<file path="config.mk">
export PLATFORM = asap7
export DESIGN_NAME = pinmux_reg_bridge
export DESIGN_NICKNAME = d
export VERILOG_FILES = /design/src/rtl/pinmux_reg_bridge.sv
export SDC_FILE = /design/constraint.sdc
export NUM_CORES = 1
export LEC_CHECK = 0
export BUFFER_PORTS_ARGS = -buffer_cell BUFx2_ASAP7_75t_R
export CORE_MARGIN = 1
export CORE_UTILIZATION = 50
export CORNER = BC
export CTS_BUF_LIST = BUFx8_ASAP7_75t_R
export CTS_CLUSTER_SIZE = 12
export DETAILED_ROUTE_END_ITERATION = 10
export PLACE_DENSITY_LB_ADDON = 0.2
export SETUP_SLACK_MARGIN = 15.0
export SYNTH_ARGS = -nofsm -noshare
export SYNTH_HDL_FRONTEND = slang
export SYNTH_SLANG_ARGS = --single-unit
</file>
<file path="constraint.sdc">
# times in ps, capacitances in fF
create_clock -name mclk -period 240 [get_ports mclk]
set_input_delay 0 -clock mclk [delete_from_list [all_inputs] [get_ports mclk]]
set_output_delay 0 -clock mclk [all_outputs]
set_load 5 [all_outputs]
</file>
<file path="src/rtl/pinmux_reg_bridge.sv">
// Wishbone slave to pinmux register-bus initiator, one transaction in flight.
// A request the responder never acknowledges ends with a Wishbone error after TMO_CYC cycles.
module pinmux_reg_bridge #(
    parameter int TMO_W   = 8,
    parameter int TMO_CYC = 255
) (
    input  logic        mclk,
    input  logic        reset,
    input  logic        wbs_cyc_i,
    input  logic        wbs_stb_i,
    input  logic        wbs_we_i,
    input  logic [7:0]  wbs_adr_i,
    input  logic [31:0] wbs_dat_i,
    input  logic [3:0]  wbs_sel_i,
    output logic [31:0] wbs_dat_o,
    output logic        wbs_ack_o,
    output logic        wbs_err_o,
    output logic        reg_cs,
    output logic        reg_wr,
    output logic [7:0]  reg_addr,
    output logic [31:0] reg_wdata,
    output logic [3:0]  reg_be,
    input  logic [31:0] reg_rdata,
    input  logic        reg_ack,
    output logic        busy,
    output logic [7:0]  tmo_count
);

    typedef enum logic [1:0] {
        IDLE = 2'd0,
        REQ  = 2'd1,
        RESP = 2'd2
    } state_t;

    localparam bit             TMO_EN   = (TMO_CYC != 0);
    localparam logic [TMO_W-1:0] TMO_LAST = TMO_W'((TMO_CYC == 0) ? 0 : TMO_CYC - 1);

    state_t            state_q, state_d;
    logic [TMO_W-1:0]  cnt_q, cnt_d;
    logic              cs_q, cs_d;
    logic              wr_q, wr_d;
    logic [7:0]        addr_q, addr_d;
    logic [31:0]       wdata_q, wdata_d;
    logic [3:0]        be_q, be_d;
    logic [31:0]       dat_q, dat_d;
    logic              ack_q, ack_d;
    logic              err_q, err_d;
    logic [7:0]        tmo_count_q, tmo_count_d;

    always_ff @(posedge mclk) begin
        if (reset) begin
            state_q     <= IDLE;
            cnt_q       <= '0;
            cs_q        <= 1'b0;
            wr_q        <= 1'b0;
            addr_q      <= '0;
            wdata_q     <= '0;
            be_q        <= '0;
            dat_q       <= '0;
            ack_q       <= 1'b0;
            err_q       <= 1'b0;
            tmo_count_q <= '0;
        end else begin
            state_q     <= state_d;
            cnt_q       <= cnt_d;
            cs_q        <= cs_d;
            wr_q        <= wr_d;
            addr_q      <= addr_d;
            wdata_q     <= wdata_d;
            be_q        <= be_d;
            dat_q       <= dat_d;
            ack_q       <= ack_d;
            err_q       <= err_d;
            tmo_count_q <= tmo_count_d;
        end
    end

    always_comb begin
        state_d     = state_q;
        cnt_d       = cnt_q;
        cs_d        = cs_q;
        wr_d        = wr_q;
        addr_d      = addr_q;
        wdata_d     = wdata_q;
        be_d        = be_q;
        dat_d       = dat_q;
        ack_d       = 1'b0;
        err_d       = 1'b0;
        tmo_count_d = tmo_count_q;

        case (state_q)
            IDLE: begin
                if (wbs_cyc_i && wbs_stb_i) begin
                    addr_d  = wbs_adr_i;
                    wr_d    = wbs_we_i;
                    wdata_d = wbs_dat_i;
                    be_d    = wbs_sel_i;
                    cs_d    = 1'b1;
                    cnt_d   = '0;
                    state_d = REQ;
                end
            end
            REQ: begin
                // Priority: responder ack beats timeout, timeout beats master abort.
                if (reg_ack) begin
                    if (!wr_q) dat_d = reg_rdata;
                    ack_d   = 1'b1;
                    cs_d    = 1'b0;
                    state_d = RESP;
                end else if (TMO_EN && (cnt_q == TMO_LAST)) begin
                    if (!wr_q) dat_d = '0;
                    err_d   = 1'b1;
                    cs_d    = 1'b0;
                    if (tmo_count_q != 8'hFF) tmo_count_d = tmo_count_q + 8'd1;
                    state_d = RESP;
                end else if (!wbs_cyc_i) begin
                    cs_d    = 1'b0;
                    state_d = IDLE;
                end else begin
                    cnt_d = cnt_q + 1'b1;
                end
            end
            RESP: begin
                // One dead cycle keeps reg_cs low between back-to-back transactions.
                state_d = IDLE;
            end
            default: begin
                state_d = IDLE;
                cs_d    = 1'b0;
            end
        endcase
    end

    assign wbs_dat_o = dat_q;
    assign wbs_ack_o = ack_q;
    assign wbs_err_o = err_q;
    assign reg_cs    = cs_q;
    assign reg_wr    = wr_q;
    assign reg_addr  = addr_q;
    assign reg_wdata = wdata_q;
    assign reg_be    = be_q;
    assign busy      = (state_q != IDLE);
    assign tmo_count = tmo_count_q;

endmodule

</file>
==> metrics.md, run 1 <==
| Metric | Value |
|---|---|
| Max IR drop VDD | 10.50 mV |
| Endpoint class of the critical path | flop |
| Io pins | 171 |
| Seq/Total Area, Yosys | 46.89% |
| HP Start | wbs_stb_i |
| RSZ-0062 raised after global routing | false |
| Gr ovfl total | 0 |
| Setup Buffers After CTS | 0 |
| Die Y | between 10 and 15 um |
| Xor/xnor share of the synthesized area | 0.2632% |
| Routed WL | roughly 1600 um |
| CTS tree | done |
| Max-slew violation count | 0 |
| Final setup viols | 0 |
| Final Net Count | 892 |
| Hold EP | state_q[0] |
| Complex-gate fraction of the synthesized area | between 10% and 20% |
| Via count of the routed design | 5,588 |
| Drt wl/cell | 1.780 um |
| Max Freq | between 4 and 5 GHz |
| 1st-pass router iterations | 4 |
| CP required | between 200 and 300 ps |
| Cells after Synth | 478 |
| Hold Fails Final Rpt | 0 |
| Initial core utilization | between 50% and 60% |
| CP arrival | between 200 and 250 ps |
| Final setup skew | around 2.7 ps |
| Diode count | 0 |
| Tot GR Track Use | 11.11% |
| Max H-tree Level | 3 |
| CTS max path bufs | 2 |
| Reg clk slew, reported paths | 14 ps |
| Worst-Skew Late Latency | 42 ps |
| Core ar. | 118.4 um2 |
| Least-Margin Pin Slew | 86.58 ps |
| Hold depth | 4 |
| Post-synthesis adder-cell area fraction | 0% |
| Layout area overhead | 46.53% |
| Logic pwr share | 19.2% |
| Routing usage on M4 | between 3 and 4% |
| Sink Count | 98 |
| Row Count | 40 |
| Switching part of the total power | 26.47% |
| CTS hold repair buffers | 145 |
| Die X-Extent | 13.04 um |
| Vias per Instance | 6.244 |
| Post-route setup TNS | 0 ps |
| Int Pwr | 0.001019 W |
| Crit path kind | reg -> reg |
| Post-route antenna net violation count | 0 |
| GPL Wtd Cong | 0.5647 |
| Die area | roughly 170 um2 |
| Share of cells above drive strength 1 | 53.37% |
| Crit path launch type | flop |
| Vias in the first global route | 5,392 |
| Synth warnings | 1 |
| Share of power burned in registers | approximately half |
| Worst-path fanout max | 10 |
| Top Usage Layer GRT | M3 |
| Clk network pwr share | 32.4% |
| Simple logic cell fraction of the synthesized area | 22.68% |
| Port Buf Inserts | 170 |
| Post-CTS sizing | 0 |
| Reg2reg start | cnt_q[3] |
| Status | complete, no violations |
| 1st-iter DRT viols | 184 |
| Clock buffer count from CTS | 9 |
| Max-Slew Margin vs Limit | roughly 73% |
| Register-to-register setup slack | 23 ps |
| Largest family of logic cells by synthesized area | simple AND/OR/NAND/NOR gates |
| Max-Cap Viols | 0 |
| Mapped Area | 60.94 um2 |
| Tcrit/Tclk final | 90.28% |
| Global-route wire length before repair | 2442 um |
| Global Route M2 Usage | 22.78% |
| Post-layout util | 75.43% |
| Synthesized flop and latch total | 98 |
| Power per cell area | 15,510 nW/um2 |
| Path depth of the worst reg2reg path | 5 |
| Synth Net Count | 560 |
| Mean area per synthesized cell | around 0.13 um2 |
| Residual DRC | 0 |
| Placed wire-length estimate | 997.5 um |
| Critical Path Source | cnt_q[3] |
| CTS root buf | BUFx8 |
| Largest net degree at the start of global routing | 44 |
| GR Util M3 | 23.02% |
| Worst R2R End | tmo_count[7] |
| Post-layout minimum cycle time | 216.7 ps |
| Class of the worst hold path | in -> reg |
| Unique masters post-synth | 26 |
| LEAKAGE | between 50 and 60 nW |
| Psw | 0.0003666 W |
[cell usage in the layout, fill, tap and decap left out]
master | Yosys | final
AOI221x1 | 1 | 1
AOI21x1 | 2 | 2
XOR2x2 | 1 | 1
NAND2x1 | 48 | 48
AND2x2 | 3 | 3
BUFx8 | 0 | 12
OR2x2 | 4 | 4
AND4x1 | 22 | 22
DFFHQNx1 | 98 | 98
OA21x2 | 3 | 3
NOR3x1 | 4 | 4
AND3x1 | 11 | 11
OAI21x1 | 6 | 6
BUFx6f | 2 | 3
INVx2 | 0 | 1
AO21x1 | 24 | 24
OR5x1 | 9 | 9
INVx1 | 98 | 98
OR4x1 | 6 | 6
AO32x1 | 12 | 12
AOI211x1 | 1 | 1
OR3x2 | 0 | 1
INVx3 | 0 | 2
AND5x1 | 3 | 3
BUFx2 | 33 | 343
OA31x2 | 1 | 1
NOR2x1 | 27 | 27
INVx4 | 0 | 1
BUFx3 | 0 | 10
OR3x1 | 9 | 8
AO31x2 | 2 | 2
OA211x2 | 48 | 48
[layout make-up]
type                       instances  area (um2)
fill                             523       29.09
multi-input combinational        247       25.40
inverter                          98       4.287
clock buffer                      12       2.100
clock inverter                     4      0.2916
timing repair buffer             356       26.32
tap                               80       2.333
sequential                        98       28.58
[metal layers]
metal,part of all wire [%],vias up,wire [um]
M7,0,-,0
M6,0,0,0
M5,7.3,2,116
M4,9.9,117,158
M3,50,364,792
M2,33,2843,525
M1,-,2262,-
[state kept, by name, indices dropped and copies added (netlist names)]
name,count
reg_wdata,32
wbs_dat_o,32
cnt_q,8
reg_addr,8
tmo_count,8
reg_be,4
state_q,2
reg_cs,1
reg_wr,1
wbs_ack_o,1
wbs_err_o,1
[power groups by stage]
stage	Clock, W	Combinational [W]	Sequential (W)
floorplan	0	0.000139	0.000688
global placement	0	0.000202	0.000689
detailed placement	0	0.000204	0.000690
CTS	0.000451	0.000253	0.000670
global route	0.000471	0.000277	0.000671
finish	0.000449	0.000266	0.000670
[stage by stage]
stage                     cell area, um2  total power [W]  hold slack, ps  std cells  worst slack, ps
after floorplan                    60.94        0.0008271           2.621        478            37.84
after global placement             74.30        0.0008916           14.50        706            30.69
after detailed placement           74.30        0.0008935           14.54        706            27.65
after CTS                          87.26         0.001375          -20.71        867            24.48
after global routing               89.30         0.001419          0.9043        895            19.14
final                              89.30         0.001385          0.7276        895            23.32
[synth_stat cells]
cell / count / share of area (%)
AND2x2: 3 / 0.43
AND3x1: 11 / 1.6
AND4x1: 22 / 3.7
AND5x1: 3 / 0.57
AO21x1: 24 / 3.4
AO31x2: 2 / 0.77
AO32x1: 12 / 2.3
AOI211x1: 1 / 0.29
AOI21x1: 2 / 0.38
AOI221x1: 1 / 0.33
BUFx2: 33 / 3.9
BUFx6f: 2 / 0.48
DFFHQNx1: 98 / 47
INVx1: 98 / 7.0
NAND2x1: 48 / 6.9
NOR2x1: 27 / 3.9
NOR3x1: 4 / 1.1
OA211x2: 48 / 9.2
OA21x2: 3 / 0.50
OA31x2: 1 / 0.36
OAI21x1: 6 / 1.1
OR2x2: 4 / 0.57
OR3x1: 9 / 1.3
OR4x1: 6 / 1.0
OR5x1: 9 / 1.7
XOR2x2: 1 / 0.26
[worst max-delay path: stages, from the launching register on]
cell and delay, ps:
DFFHQNx1 50, OR4x1 37, OR5x1 44, BUFx3 26
OR5x1 35, AOI21x1 10
[worst max-delay path by stage]
stage                    to  slack (ps)
3_3_place_gp   tmo_count[2]          31
2_1_floorplan  tmo_count[7]          38
6_report       tmo_count[7]          23
3_5_place_dp   tmo_count[2]          28
5_1_grt        tmo_count[7]          19
4_1_cts        tmo_count[7]          24
[cell families (layout without fill, tap and decap cells)]
group,count (synthesis),in the layout
flops,98,98
compound gates,100,100
simple gates,146,146
xor+xnor,1,1
buf+inv,133,470
(Power assumes the default switching activity.)
==> run 2: changes to the inputs <==
Settings changed: CELL_PAD_IN_SITES_DETAIL_PLACEMENT set to 1, CELL_PAD_IN_SITES_GLOBAL_PLACEMENT set to 2, CORE_UTILIZATION 50 to 32, REMOVE_ABC_BUFFERS set to 1.
==> metrics.md, run 2 (same netlist as run 1, synthesis figures left out) <==
| Metric | Value |
|---|---|
| Tot GR Track Use | 8.243% |
| Row Count | 50 |
| GPL Wtd Cong | approximately 0.54 |
| Io pins | 171 |
| Post-route antenna net violation count | 0 |
| Tcrit/Tclk final | between 80 and 90% |
| Path depth of the worst reg2reg path | 7 |
| CTS root buf | BUFx8 |
| Crit path launch type | flop |
| Final setup viols | 0 |
| Hold depth | 4 |
| M2 WL | 644 um |
| CP required | 277 ps |
| Status | complete, no violations |
| Share of cells above drive strength 1 | 54.32% |
| Hold Fails Final Rpt | 0 |
| Critical Path Source | cnt_q[4] |
| Final setup skew | 3.244 ps |
| Sink Count | 98 |
| Worst hold slack | 0.1739 ps |
| LEAKAGE | 55.13 nW |
| Initial core utilization | 32.78% |
| Via count of the routed design | ~5,600 |
| Max-slew violation count | 0 |
| Max-Slew Margin vs Limit | 61.03% |
| Max Freq | 4.688 GHz |
| Non-filler instance count after layout | around 930 |
| RSZ-0062 raised after global routing | false |
| Worst R2R End | wbs_dat_o[1] |
| Port Buf Inserts | 170 |
| Vias per Instance | 6.013 |
| Drt wl/cell | between 1.5 and 2 um |
| Worst-path fanout max | 32 |
| Power per cell area | 15,230 nW/um2 |
| Die area | 249.6 um2 |
| 1st-pass router iterations | 3 |
| Clock buffer count from CTS | 9 |
| CTS max path bufs | 2 |
| Register-to-register setup slack | between 20 and 30 ps |
| Routed WL | between 1500 and 2000 um |
| Diode count | 0 |
| Crit path kind | reg -> reg |
| Gr ovfl total | 0 |
| Reg2reg start | cnt_q[4] |
| Inst Count DP | 726 |
| Reg clk slew, reported paths | 16 ps |
| Die X-Extent | 15.80 um |
| Largest net degree at the start of global routing | 66 |
| M3 WL | around 860 um |
| Psw | 0.0003791 W |
| Endpoint class of the critical path | flop |
| Logic pwr share | 19.9% |
| Share of power burned in registers | 48.2% |
| Clk network pwr share | 31.9% |
| Vias in the first global route | 5,557 |
| Hold EP | reg_wdata[29] |
| Switching part of the total power | 27.32% |
| Max H-tree Level | 3 |
| 1st-iter DRT viols | 123 |
| Most frequent cells in the layout | BUFx2 (362), INVx1 (99), DFFHQNx1 (98) |
| Class of the worst hold path | in -> reg |
| Int Pwr | 0.001008 W |
| Global-route wire length before repair | 2648 um |
| Residual DRC | 0 |
| Layout area overhead | 49.47% |
| CTS tree | done |
| CP arrival | around 250 ps |
| Placed wire-length estimate | between 1000 and 1500 um |
| Most common cell after layout, fill and taps aside | BUFx2 |
| Die Y | 15.80 um |
| HP Start | wbs_dat_i[29] |
| Max IR drop VDD | about 4.4 mV |
| Least-Margin Pin Slew | around 120 ps |
| Core ar. | 185.9 um2 |
| Max-Cap Viols | 0 |
| Worst-Skew Late Latency | ~42 ps |
| Final Net Count | 911 |
| Post-layout minimum cycle time | 213.3 ps |
| M4 WL | 130 um |
run 2: final cells by class:
type                    instances  area, um2
clock inverters                 5     0.3499
flip-flops and latches         98      28.58
multi-input cells             247      25.40
fillers                      1359      94.80
clock buffers                  11      1.925
repair buffers                375      27.64
well taps                     100      2.916
inverters                      98      4.287
run 2: worst max path at each step:
stage	to	slack [ps]	depth (start not counted)
floorplan	cnt_q[3]	-143	4
global placement	tmo_count[6]	32	4
detailed placement	tmo_count[6]	32	4
CTS	wbs_dat_o[4]	30	7
global route	wbs_dat_o[1]	20	7
finish	wbs_dat_o[1]	27	7
run 2: stage by stage:
step / instance area [um2] / setup slack, ps / total power (W) / TNS (ps) / util, %
after CTS: 88.03 / 29.98 / 0.001378 / 0 / 47.36
after detailed placement: 74.82 / 32.19 / 0.0008959 / 0 / 40.25
final: 91.10 / 26.70 / 0.001388 / 0 / 49.00
after floorplan: 58.25 / -142.9 / 0.0008267 / -6747 / -
after global routing: 91.10 / 20.30 / 0.001423 / 0 / 49.00
after global placement: 74.82 / 32.35 / 0.0008945 / 0 / 40.25
run 2: power by group through the flow:
stage	clock, W	combinational, W	sequential [W]
finish	0.000442	0.000276	0.000669
global route	0.000464	0.000288	0.000670
CTS	0.000448	0.000261	0.000670
detailed placement	0	0.000206	0.000689
global placement	0	0.000205	0.000689
floorplan	0	0.000139	0.000688
run 2: repair_timing:
action | CTS | global route
gates resized for setup | 0 | 0
endpoints found under the hold margin | 80 | 22
setup buffers | 0 | 0
hold buffers | 150 | 42
run 2: per-layer routing:
metal  vias up  part of all wire (%)  global-route usage, %
M1        2300                     -                      -
M2        2920                    37                  17.48
M3         279                    50                  17.02
M4         117                   7.5                  2.353
M5           0                   5.5                  3.288
M6           0                     0                      0
M7           -                     0                      0
run 2: worst max-delay path, stage by stage, from the launching register on:
cell,delay [ps]
DFFHQNx1,39
BUFx3,20
NOR3x1,10
AND5x1,46
OAI21x1,11
BUFx3,33
AO32x1,32
BUFx2,14
